===== src/rtl/tanh_share_arbiter.sv =====
`default_nettype none
`timescale 1ns/1ps
// ============================================================================
// Module   : tanh_share_arbiter
// Brief    : Round-robin sequencer sharing one start/ready tanh core among
//            N_REQ requesters. Define TANH_ARB_TIMEOUT_EN for the watchdog.
// Revision : 1.0 - initial release
// ============================================================================
module tanh_share_arbiter #(
    parameter int N_REQ     = 4,
    parameter int W         = 16,
    parameter int TO_CYCLES = 255
) (
    input  logic                     clk,
    input  logic                     rst,
    input  logic [N_REQ-1:0]         req_valid,
    input  logic [N_REQ*W-1:0]       req_x,
    output logic [N_REQ-1:0]         req_ack,
    output logic [N_REQ-1:0]         rsp_valid,
    output logic [W-1:0]             rsp_y,
    output logic                     rsp_err,
    output logic                     busy,
    output logic [$clog2(N_REQ)-1:0] grant_id,
    output logic                     core_start,
    output logic [W-1:0]             core_x,
    input  logic                     core_ready,
    input  logic [W-1:0]             core_y
);

    localparam int IDW = $clog2(N_REQ);

    typedef enum logic [2:0] {
        S_IDLE    = 3'd0,
        S_ISSUE   = 3'd1,
        S_WAIT_LO = 3'd2,
        S_WAIT_HI = 3'd3,
        S_RESP    = 3'd4
    } state_t;

    state_t           r_state, w_state_nxt;
    logic [IDW-1:0]   r_ptr, w_ptr_nxt;
    logic [IDW-1:0]   r_grant, w_grant_nxt;
    logic [IDW-1:0]   w_pick;
    logic [IDW:0]     w_sum;
    logic             w_found;
    logic [W-1:0]     w_x [N_REQ];
    logic [N_REQ-1:0] r_ack, w_ack_nxt;
    logic [N_REQ-1:0] r_rsp_valid, w_rsp_valid_nxt;
    logic [W-1:0]     r_core_x, w_core_x_nxt;
    logic [W-1:0]     r_rsp_y, w_rsp_y_nxt;
    logic             r_start, w_start_nxt;
    logic             r_busy;
    logic             r_err, w_err_nxt;
    logic             w_timeout;

    if (N_REQ < 2 || TO_CYCLES < 1) begin : g_param_chk
        $error("tanh_share_arbiter: N_REQ must be >= 2 and TO_CYCLES >= 1");
    end

    for (genvar gi = 0; gi < N_REQ; gi++) begin : g_unpack
        assign w_x[gi] = req_x[gi*W +: W];
    end

    // Search starts one past the last served requester, wrapping modulo N_REQ.
    always_comb begin
        w_found = 1'b0;
        w_pick  = '0;
        w_sum   = '0;
        for (int k = 1; k <= N_REQ; k++) begin
            w_sum = {1'b0, r_ptr} + (IDW+1)'(k);
            if (w_sum >= (IDW+1)'(N_REQ)) begin
                w_sum = w_sum - (IDW+1)'(N_REQ);
            end
            if (!w_found && req_valid[w_sum[IDW-1:0]]) begin
                w_found = 1'b1;
                w_pick  = w_sum[IDW-1:0];
            end
        end
    end

`ifdef TANH_ARB_TIMEOUT_EN
    localparam int CW = $clog2(TO_CYCLES + 1);
    logic [CW-1:0] r_to_cnt;
    logic          w_waiting;

    assign w_waiting = (r_state == S_WAIT_LO) || (r_state == S_WAIT_HI);

    always_ff @(posedge clk) begin
        if (rst || !w_waiting) begin
            r_to_cnt <= '0;
        end else begin
            r_to_cnt <= r_to_cnt + CW'(1);
        end
    end

    assign w_timeout = w_waiting && (r_to_cnt == CW'(TO_CYCLES - 1));
`else
    assign w_timeout = 1'b0;
`endif

    always_comb begin
        w_state_nxt     = r_state;
        w_ptr_nxt       = r_ptr;
        w_grant_nxt     = r_grant;
        w_core_x_nxt    = r_core_x;
        w_rsp_y_nxt     = r_rsp_y;
        w_ack_nxt       = '0;
        w_rsp_valid_nxt = '0;
        w_start_nxt     = 1'b0;
        w_err_nxt       = 1'b0;
        case (r_state)
            S_IDLE: begin
                if (w_found) begin
                    w_state_nxt  = S_ISSUE;
                    w_grant_nxt  = w_pick;
                    w_core_x_nxt = w_x[w_pick];
                    w_start_nxt  = 1'b1;
                    w_ack_nxt    = N_REQ'(1) << w_pick;
                end
            end
            S_ISSUE: begin
                w_state_nxt = S_WAIT_LO;
            end
            S_WAIT_LO: begin
                if (w_timeout) begin
                    w_state_nxt     = S_RESP;
                    w_rsp_y_nxt     = '0;
                    w_err_nxt       = 1'b1;
                    w_rsp_valid_nxt = N_REQ'(1) << r_grant;
                end else if (!core_ready) begin
                    w_state_nxt = S_WAIT_HI;
                end
            end
            S_WAIT_HI: begin
                // A result arriving on the watchdog's last cycle still wins.
                if (core_ready) begin
                    w_state_nxt     = S_RESP;
                    w_rsp_y_nxt     = core_y;
                    w_rsp_valid_nxt = N_REQ'(1) << r_grant;
                end else if (w_timeout) begin
                    w_state_nxt     = S_RESP;
                    w_rsp_y_nxt     = '0;
                    w_err_nxt       = 1'b1;
                    w_rsp_valid_nxt = N_REQ'(1) << r_grant;
                end
            end
            S_RESP: begin
                w_ptr_nxt   = r_grant;
                w_state_nxt = S_IDLE;
            end
            default: begin
                w_state_nxt = S_IDLE;
            end
        endcase
    end

    always_ff @(posedge clk) begin
        if (rst) begin
            r_state     <= S_IDLE;
            r_ptr       <= IDW'(N_REQ - 1);
            r_grant     <= '0;
            r_core_x    <= '0;
            r_rsp_y     <= '0;
            r_ack       <= '0;
            r_rsp_valid <= '0;
            r_start     <= 1'b0;
            r_err       <= 1'b0;
            r_busy      <= 1'b0;
        end else begin
            r_state     <= w_state_nxt;
            r_ptr       <= w_ptr_nxt;
            r_grant     <= w_grant_nxt;
            r_core_x    <= w_core_x_nxt;
            r_rsp_y     <= w_rsp_y_nxt;
            r_ack       <= w_ack_nxt;
            r_rsp_valid <= w_rsp_valid_nxt;
            r_start     <= w_start_nxt;
            r_err       <= w_err_nxt;
            r_busy      <= (w_state_nxt != S_IDLE);
        end
    end

    assign req_ack    = r_ack;
    assign rsp_valid  = r_rsp_valid;
    assign rsp_y      = r_rsp_y;
    assign rsp_err    = r_err;
    assign busy       = r_busy;
    assign grant_id   = r_grant;
    assign core_start = r_start;
    assign core_x     = r_core_x;

endmodule
`default_nettype wire


===== config.mk =====
export PLATFORM = ihp-sg13g2
export DESIGN_NAME = tanh_share_arbiter
export DESIGN_NICKNAME = d
export VERILOG_FILES = /design/src/rtl/tanh_share_arbiter.sv
export SDC_FILE = /design/constraint.sdc
export NUM_CORES = 1
export LEC_CHECK = 0
export BUFFER_PORTS_ARGS = -buffer_cell sg13g2_buf_2
export CAP_MARGIN = 20
export CORE_MARGIN = 20
export CORE_UTILIZATION = 48
export CTS_CLUSTER_SIZE = 5
export DETAILED_ROUTE_END_ITERATION = 7
export HOLD_SLACK_MARGIN = 0.12
export PLACE_DENSITY = 0.8
export SETUP_SLACK_MARGIN = 0.02
export SLEW_MARGIN = 30
export SYNTH_ARGS = -nofsm -noshare
export SYNTH_HDL_FRONTEND = slang
export SYNTH_SLANG_ARGS = --single-unit

===== constraint.sdc =====
create_clock -name clk -period 1.5 [get_ports clk]
set_input_delay 0.3 -clock clk [delete_from_list [all_inputs] [get_ports clk]]
set_output_delay 0.3 -clock clk [all_outputs]
set_load 0.02 [all_outputs]

==> results.yml, run 1 <==
detailed_routing:
  metal4_wirelength_um: 263
  drt_pre_antenna_iters: 4
  drc: 0
  via_count: 2360
  viasPerCell: 5.13
  routedWlPerCell_um: 24.9
  metal3WireLength_mm: 4.73
  drt_iter0_drc: 191
  wl_metal2_mm: 6.46
  detail-route-antenna-nets: 0
  drt-total-wl_mm: 11.5
global_route:
  grt_pass1_vias: 2443
  grt_pass1_wl_mm: 17.1
  grt_overflow: 0
  grt_use_total_pct: 8.32
  grt_max_degree: 9
  antenna_found_initial: 0
setup_path:
  crit_fanout: 8
  cp-start-kind: "flop"
  crit_chain: "nor2b_1, o21ai_1, a221oi_1, buf_2, buf_2, mux2_1, a22oi_1, o21ai_1"
  arrival_ns: 1.45
  path_class: "flop to flop"
  r2r_setup_slack_ns: 0.17
  critPathMaxStageDelay_ns: 0.23
  cp-end-kind: "flop"
  crit_buf_inv: 2
  crit_slowest_cell: "dfrbpq_1"
  cp_data_required_time_ns: 1.61
  path_delay_family: "compound AO/OA/AOI/OAI gates"
synthesis:
  synth.distinct_cells: 27
  yosys-top-cells-count: "dfrbpq_1, nand2_1, a21oi_1"
  syn_avg_cell_area_um2: 17.6
  yosysSeqAreaShare_pct: 53.1
  yosysWarnings: 1
  synth_area_leaders: "dfrbpq_1, mux2_1, a21oi_1, nand2_1, o21ai_1"
  synth_top_area_share_pct: 53.1
  synthCells: 257
  synth_area_um2: 4520
  ys_seq_elements: 49
  yosysMostFrequentCell: "dfrbpq_1"
  synthFlopType: "dfrbpq_1"
  synth_top_cell_by_area: "dfrbpq_1"
clock_network:
  cts_setup_buffers: 0
  postCtsResizedCells: 0
  cts_buffers: 9
  tritoncts: "done"
  root_buffer: "buf_4"
  htreeDepth: 3
  cts_buffer_depth: 2
  clk_pin_slew_ns: 0.05
  ctsHoldBuffers: 0
  clkSinkCount: 49
  clk_latency_ns: 0.24
floorplan:
  start_util_pct: 51.6
  dieArea_um2: 18800
  fp.dieH_um: 137
  core_um2: 8750
  die_w_um: 137
  rows: 24
  tap_cells: 0
  pin_count: 132
pwr:
  powerDensity_nw_per_um2: 466
  total_power_mw: 2.89
  power.switching_mw: 0.574
  comb_power_share_pct: 15.6
  power_leakage_nw: 190
  pwr-share-clk_pct: 18.5
  peakVddDrop_v: 0.00600
  power.internal_mw: 2.32
  power.share.sequential_pct: 65.9
  sw_frac_of_total_pct: 19.8
placed_design:
  io_buffers: 130
  place_inst: 444
  gp_congestion: 0.596
  dpl_cell_area_um2: 6030
  dp_hpwl_mm: 9.58
sta:
  slew_headroom_pct: 92.2
  drv_slew: 0
  finalClockSkew_ns: 0.00648
  drv_fanout: 0
  tightestPinTransition_ns: 0.196
  finalHoldViolCount: 0
  fmax_mhz: 750
  rsz0062_at_grt: "no"
  timing.hold.ws_ns: 0.233
  period_share_pct: 88.8
  period_needed_ns: 1.33
  setup_viol: 0
status:
  status: "finished, final reports clean"
final_layout:
  post-route-util_pct: 70.9
  fin_cells: 460
  drive_above_1_share_pct: 32.6
  insertedDiodeCount: 0
  fillers: 454
  fin_area_um2: 6200
  nNetsFinal: 542
  area_growth_pct: 37.3
worst_hold_path:
  hold_class: "input port to flop"
flow_run:
  max-cap-violations: 0
[path summary, 6_finish.rpt]
| kind | start | to | cells after the start |
|---|---|---|---|
| max | r_ptr[1] | core_x[0] | 8 |
| min reg2reg | rsp_y[10] | rsp_y[10] | 2 |
| min | core_y[10] | rsp_y[10] | 3 |
| max reg2reg | r_ptr[1] | core_x[0] | 8 |
[per-stage QoR]
step / setup TNS (ns) / setup slack, ns
after floorplan: 0 / 0.277
after global placement: 0 / 0.0473
after detailed placement: -0.109 / -0.0255
after CTS: 0 / 0.165
after global routing: 0 / 0.0433
final: 0 / 0.168
[flip-flops by register name (all words and copies together), names as in the netlist]
signal and count:
r_state 3, core_x 16, grant_id 2, rsp_y 16, busy 1, core_start 1, r_ptr 2, req_ack 4
rsp_valid 4
[power groups by stage]
stage / Combinational [mW] / Sequential [mW] / Clock (mW)
after detailed placement: 0.447 / 1.93 / 0
after floorplan: 0.222 / 1.97 / 0
after global placement: 0.437 / 1.93 / 0
final: 0.450 / 1.90 / 0.535
after CTS: 0.448 / 1.90 / 0.549
after global routing: 0.490 / 1.91 / 0.597
[kinds of logic after synthesis]
logic type / count (synthesis) / share of synthesized area (%)
other cells: 2 / 0.321
simple gates: 90 / 17.0
compound gates: 71 / 15.1
flops: 49 / 53.1
mux: 21 / 8.43
buf+inv: 24 / 6.02
[cell usage in the layout, fill, tap and decap left out, drive strengths merged, types with 2 or more instances in the layout]
cell type	instances
tiehi	49
or2	4
dfrbpq	49
nand2	38
nor4	3
and3	2
nor2b	15
o21ai	21
nor2	14
a221oi	2
and2	3
inv	13
nand2b	8
a21oi	32
a22oi	16
mux2	21
buf	166
[layout make-up]
class	instances	area [um^2]	share of cell area (%)
clock inverters	7	38.1	0.614
flip-flops and latches	49	2400	38.7
inverters	6	32.7	0.527
multi-input cells	182	1830	29.5
tie cells	50	363	5.85
clock buffers	9	131	2.11
repair buffers	157	1410	22.7
[layer usage]
metal	vias up	share of wire (%)	global-route usage, %
Metal4	0	2.3	0
Metal3	52	41	12.3
Metal1	1273	-	-
Metal2	1035	56	22.1
Metal5	-	0	0
[tightest hold or removal path, delay by kind of cell]
kind | cells | cell delay, ns
and+or+nand+nor | 1 | 0.03
buffers and inverters | 1 | 0.06
AOI/OAI and AO/OA | 1 | 0.05
Note: power is estimated with default switching activity, not from simulation.
==> run 2: changes to the inputs <==
- PLACE_DENSITY: 0.8 -> unset
- PLACE_DENSITY_LB_ADDON: unset -> 0.25
==> run 2 against run 1 <==
  * Count of clock-buffer cells in the layout did not move
  * Sequential cell count unchanged
  * Highest routed layer unchanged
  * Power decreased by 0.56%
  * Clock skew down 0.0011 ns
  * Via count down 4.3%
  * Critical endpoint is now core_x[6]
  * Wire length down 6.1%
  * Fmax fell by 1.7%
  * Sequential power barely moved
==> results.yml, run 2 (synthesized netlist as in run 1, its figures left out) <==
detailed_routing:
  drt_pre_antenna_iters: 4
  detail-route-antenna-nets: 0
  routedWlPerCell_um: 23.5
  drt-total-wl_mm: 10.8
  wl_metal2_mm: 6.58
  metal4_wirelength_um: 273
  drt_iter0_drc: 96
  via_count: 2259
  viasPerCell: 4.93
  metal3WireLength_mm: 3.90
  topRoutingLayerUsed: "Metal4"
  drc: 0
clock_network:
  clk_pin_slew_ns: 0.05
  cts_buffer_depth: 2
  cts_buffers: 9
  clk_latency_ns: 0.23
  ctsHoldBuffers: 0
  clkSinkCount: 49
  tritoncts: "done"
  root_buffer: "buf_4"
  htreeDepth: 3
final_layout:
  fin_cells: 458
  drive_above_1_share_pct: 33.2
  post-route-util_pct: 71.1
  layout_commonest_cell: "buf_2"
  fillers: 434
  nNetsFinal: 540
  area_growth_pct: 37.7
  insertedDiodeCount: 0
  layout_common_cells: "buf_2, dfrbpq_1, tiehi"
setup_path:
  crit_fanout: 8
  r2r-start: "r_ptr[1]"
  r2r_setup_slack_ns: 0.14
  cp-end-kind: "flop"
  path_class: "flop to flop"
  cp_data_required_time_ns: 1.62
  critPathLaunch: "r_ptr[1]"
  arrival_ns: 1.48
  cp-start-kind: "flop"
global_route:
  grt_use_total_pct: 7.74
  antenna_found_initial: 0
  grt_overflow: 0
  grt_max_degree: 9
  grt_pass1_vias: 2314
  grt_pass1_wl_mm: 15.9
sta:
  drv_slew: 0
  finalHoldViolCount: 0
  timing.setup.tns_ns: 0
  rsz0062_at_grt: "no"
  fmax_mhz: 737
  period_needed_ns: 1.36
  layout_setup_ws_ns: 0.144
  drv_fanout: 0
  slew_headroom_pct: 87.2
  tightestPinTransition_ns: 0.320
  finalClockSkew_ns: 0.00534
  period_share_pct: 90.4
  setup_viol: 0
placed_design:
  gp_congestion: 0.568
  io_buffers: 130
  dp_hpwl_mm: 9.15
  place_inst: 441
  place_ws_ns: -0.00999
floorplan:
  rows: 24
  fp.dieH_um: 137
  core_um2: 8750
  pin_count: 132
  tap_cells: 0
  die_w_um: 137
  start_util_pct: 51.6
  dieArea_um2: 18800
flow_run:
  max-cap-violations: 0
pwr:
  peakVddDrop_v: 0.00405
  powerDensity_nw_per_um2: 462
  power_leakage_nw: 194
  total_power_mw: 2.87
status:
  status: "finished, final reports clean"
worst_hold_path:
  hp-start: "core_y[1]"
  hold_class: "input port to flop"
[run 2: metrics by stage]
step           instance area (um^2)  hold WS [ns]
6_report                       6220         0.237
2_1_floorplan                  4870         0.298
4_1_cts                        6210         0.227
5_1_grt                        6220         0.219
3_3_place_gp                   6040         0.285
3_5_place_dp                   6040         0.291
[run 2: area by class of cell]
| cell class | instances | area [um^2] | area share, % |
|---|---|---|---|
| clock buffers | 9 | 131 | 2.10 |
| clock inverters | 7 | 38.1 | 0.613 |
| inverters | 6 | 32.7 | 0.525 |
| multi-input cells | 182 | 1830 | 29.4 |
| flip-flops and latches | 49 | 2400 | 38.6 |
| tie cells | 50 | 363 | 5.83 |
| repair buffers | 155 | 1420 | 22.9 |
[run 2: path summary, 6_finish.rpt]
kind | to | depth (start not counted)
max | core_x[6] | 8
min | rsp_y[1] | 3
max reg2reg | core_x[6] | 8
min reg2reg | rsp_y[13] | 2
[run 2: repair_timing]
item / 4_1_cts / 5_1_grt
hold endpoints to repair: 0 / 0
setup buffers: 0 / 1
setup endpoints to repair: 0 / 1
gates resized for setup: 0 / 0
[run 2: metal layers]
layer   up-vias  GRT usage [%]
Metal5        -              0
Metal4        0          0.220
Metal3       46           10.2
Metal2      938           22.1
Metal1     1275              -
[run 2: critical path, cell delays in order, from the launching register on]
cell and delay (ns):
dfrbpq_1 0.23, nor2b_1 0.09, o21ai_1 0.08, a221oi_1 0.20
buf_4 0.18, buf_1 0.14, mux2_1 0.18, a22oi_1 0.08
o21ai_1 0.05
[run 2: report_power, final]
group	switching [mW]	total, mW	internal (mW)
registers	0.0313	1.91	1.87
clock network	0.286	0.521	0.235
logic	0.235	0.448	0.213
total	0.552	2.87	2.32
==> run 3: changes to the inputs <==
- CELL_PAD_IN_SITES_DETAIL_PLACEMENT: unset -> 0
- CELL_PAD_IN_SITES_GLOBAL_PLACEMENT: unset -> 1
- CORE_UTILIZATION: 48 -> 36
==> run 3 against run 2 <==
  * Power up 0.57%
  * Final cell count up 0.44%
  * Sequential cell count unchanged
  * Global-route usage down 1.3 points
  * Worst hold slack about the same
  * Clock skew down 0.0022 ns
  * Count of clock-buffer cells in the layout unchanged
  * First-iteration DRC count down 15%
  * Largest cell class unchanged
  * Largest power group unchanged
  * Highest routed layer unchanged
==> results.yml, run 3 (synthesized netlist as in run 1, its figures left out) <==
floorplan:
  core_um2: 11800
  rows: 28
  die_w_um: 152
  dieArea_um2: 23100
  start_util_pct: 38.2
  fp.dieH_um: 152
  pin_count: 132
  tap_cells: 0
clock_network:
  cts_buffer_depth: 2
  postCtsResizedCells: 0
  tritoncts: "done"
  clkSinkCount: 49
  htreeDepth: 3
  clk_latency_ns: 0.23
  ctsHoldBuffers: 0
  cts_setup_buffers: 0
  root_buffer: "buf_4"
  cts_buffers: 9
  clk_pin_slew_ns: 0.05
pwr:
  power.switching_mw: 0.561
  comb_power_share_pct: 15.9
  pwr-share-clk_pct: 18.2
  peakVddDrop_v: 0.00510
  power.internal_mw: 2.33
  powerDensity_nw_per_um2: 462
  power_leakage_nw: 378
  power.share.sequential_pct: 65.9
  sw_frac_of_total_pct: 19.4
final_layout:
  drive_above_1_share_pct: 33.5
  layout_commonest_cell: "buf_2"
  area_growth_pct: 38.5
  seq_area_um2: 2400
  post-route-util_pct: 52.9
  fin_cells: 460
  layout_common_cells: "buf_2, dfrbpq_1, tiehi"
  nNetsFinal: 542
  insertedDiodeCount: 0
  multi_input_area_um2: 1830
  fillers: 706
placed_design:
  io_buffers: 130
  place_inst: 444
  place_ws_ns: 0.0262
  gp_congestion: 0.594
  dp_hpwl_mm: 9.28
detailed_routing:
  viasPerCell: 4.85
  drt_iter0_drc: 82
  metal4_wirelength_um: 15
  drc: 0
  detail-route-antenna-nets: 0
  drt-total-wl_mm: 11.0
  drt_pre_antenna_iters: 4
  wl_metal2_mm: 5.65
  routedWlPerCell_um: 24.0
  metal3WireLength_mm: 5.37
  via_count: 2232
sta:
  rsz0062_at_grt: "no"
  finalClockSkew_ns: 0.00318
  drv_fanout: 0
  setup_viol: 0
  finalHoldViolCount: 0
  layout_setup_ws_ns: 0.231
  slew_headroom_pct: 86.6
  drv_slew: 0
  period_share_pct: 84.6
  period_needed_ns: 1.27
  timing.setup.tns_ns: 0
  fmax_mhz: 788
  tightestPinTransition_ns: 0.336
setup_path:
  r2r-start: "r_ptr[1]"
  cp_data_required_time_ns: 1.61
  r2r_setup_slack_ns: 0.23
  cp-start-kind: "flop"
  path_class: "flop to flop"
  cp-end-kind: "flop"
  crit_fanout: 7
  arrival_ns: 1.38
  reg2reg_to: "core_x[5]"
  timing.reg2reg.worst_path_depth: 8
global_route:
  antenna_found_initial: 0
  grt_max_degree: 9
  grt_use_total_pct: 6.44
  grt_overflow: 0
  grt_pass1_vias: 2465
  grt_pass1_wl_mm: 16.5
status:
  status: "finished, final reports clean"
worst_hold_path:
  hp-start: "core_y[0]"
  worstHoldPathCells: 3
  min_to: "rsp_y[0]"
  hold_class: "input port to flop"
flow_run:
  max-cap-violations: 0
==> run 3: through the flow <==
stage                     instance area [um^2]  power [mW]  hold WS [ns]
after detailed placement                  6090        2.39         0.289
after global placement                    6090        2.39         0.286
after CTS                                 6260        2.92         0.225
final                                     6260        2.89         0.236
after global routing                      6260        3.01         0.212
after floorplan                           4870        2.19         0.298
==> run 3: worst max-delay path by stage <==
stage / start / to / slack, ns / depth (start not counted)
floorplan: req_valid[2] / core_x[5] / 0.28 / 8
global placement: req_valid[1] / core_x[0] / 0.05 / 8
finish: r_ptr[1] / core_x[5] / 0.23 / 8
global route: r_ptr[1] / core_x[8] / 0.10 / 6
detailed placement: req_valid[1] / core_x[0] / 0.03 / 8
CTS: r_ptr[1] / core_x[5] / 0.22 / 8
==> run 3: layout make-up <==
type                            count  area share [%]
Timing Repair Buffer              157            23.4
Tie cell                           50            5.80
Multi-Input combinational cell    182            29.3
Clock buffer                        9            2.09
Sequential cell                    49            38.4
Clock inverter                      7           0.609
Inverter                            6           0.522
==> run 3: power groups by stage <==
stage | clock, mW | combinational, mW | sequential, mW
after global routing | 0.598 | 0.504 | 1.91
after global placement | 0 | 0.460 | 1.93
after CTS | 0.552 | 0.462 | 1.91
final | 0.526 | 0.458 | 1.91
after detailed placement | 0 | 0.462 | 1.93
after floorplan | 0 | 0.222 | 1.97
==> run 3: metal layers <==
layer   part of all wire [%]  GRT usage, %  vias to the layer above
Metal1                     -             -                     1275
Metal2                    51          14.9                      947
Metal3                    49          11.2                       10
Metal4                  0.14             0                        0
Metal5                     0             0                        -
==> run 3: critical path, stage by stage (launching register included) <==
cell	delay (ns)
dfrbpq_1	0.22
nor2b_1	0.08
o21ai_1	0.07
a221oi_1	0.16
buf_4	0.16
buf_1	0.13
mux2_1	0.18
a22oi_1	0.10
o21ai_1	0.05
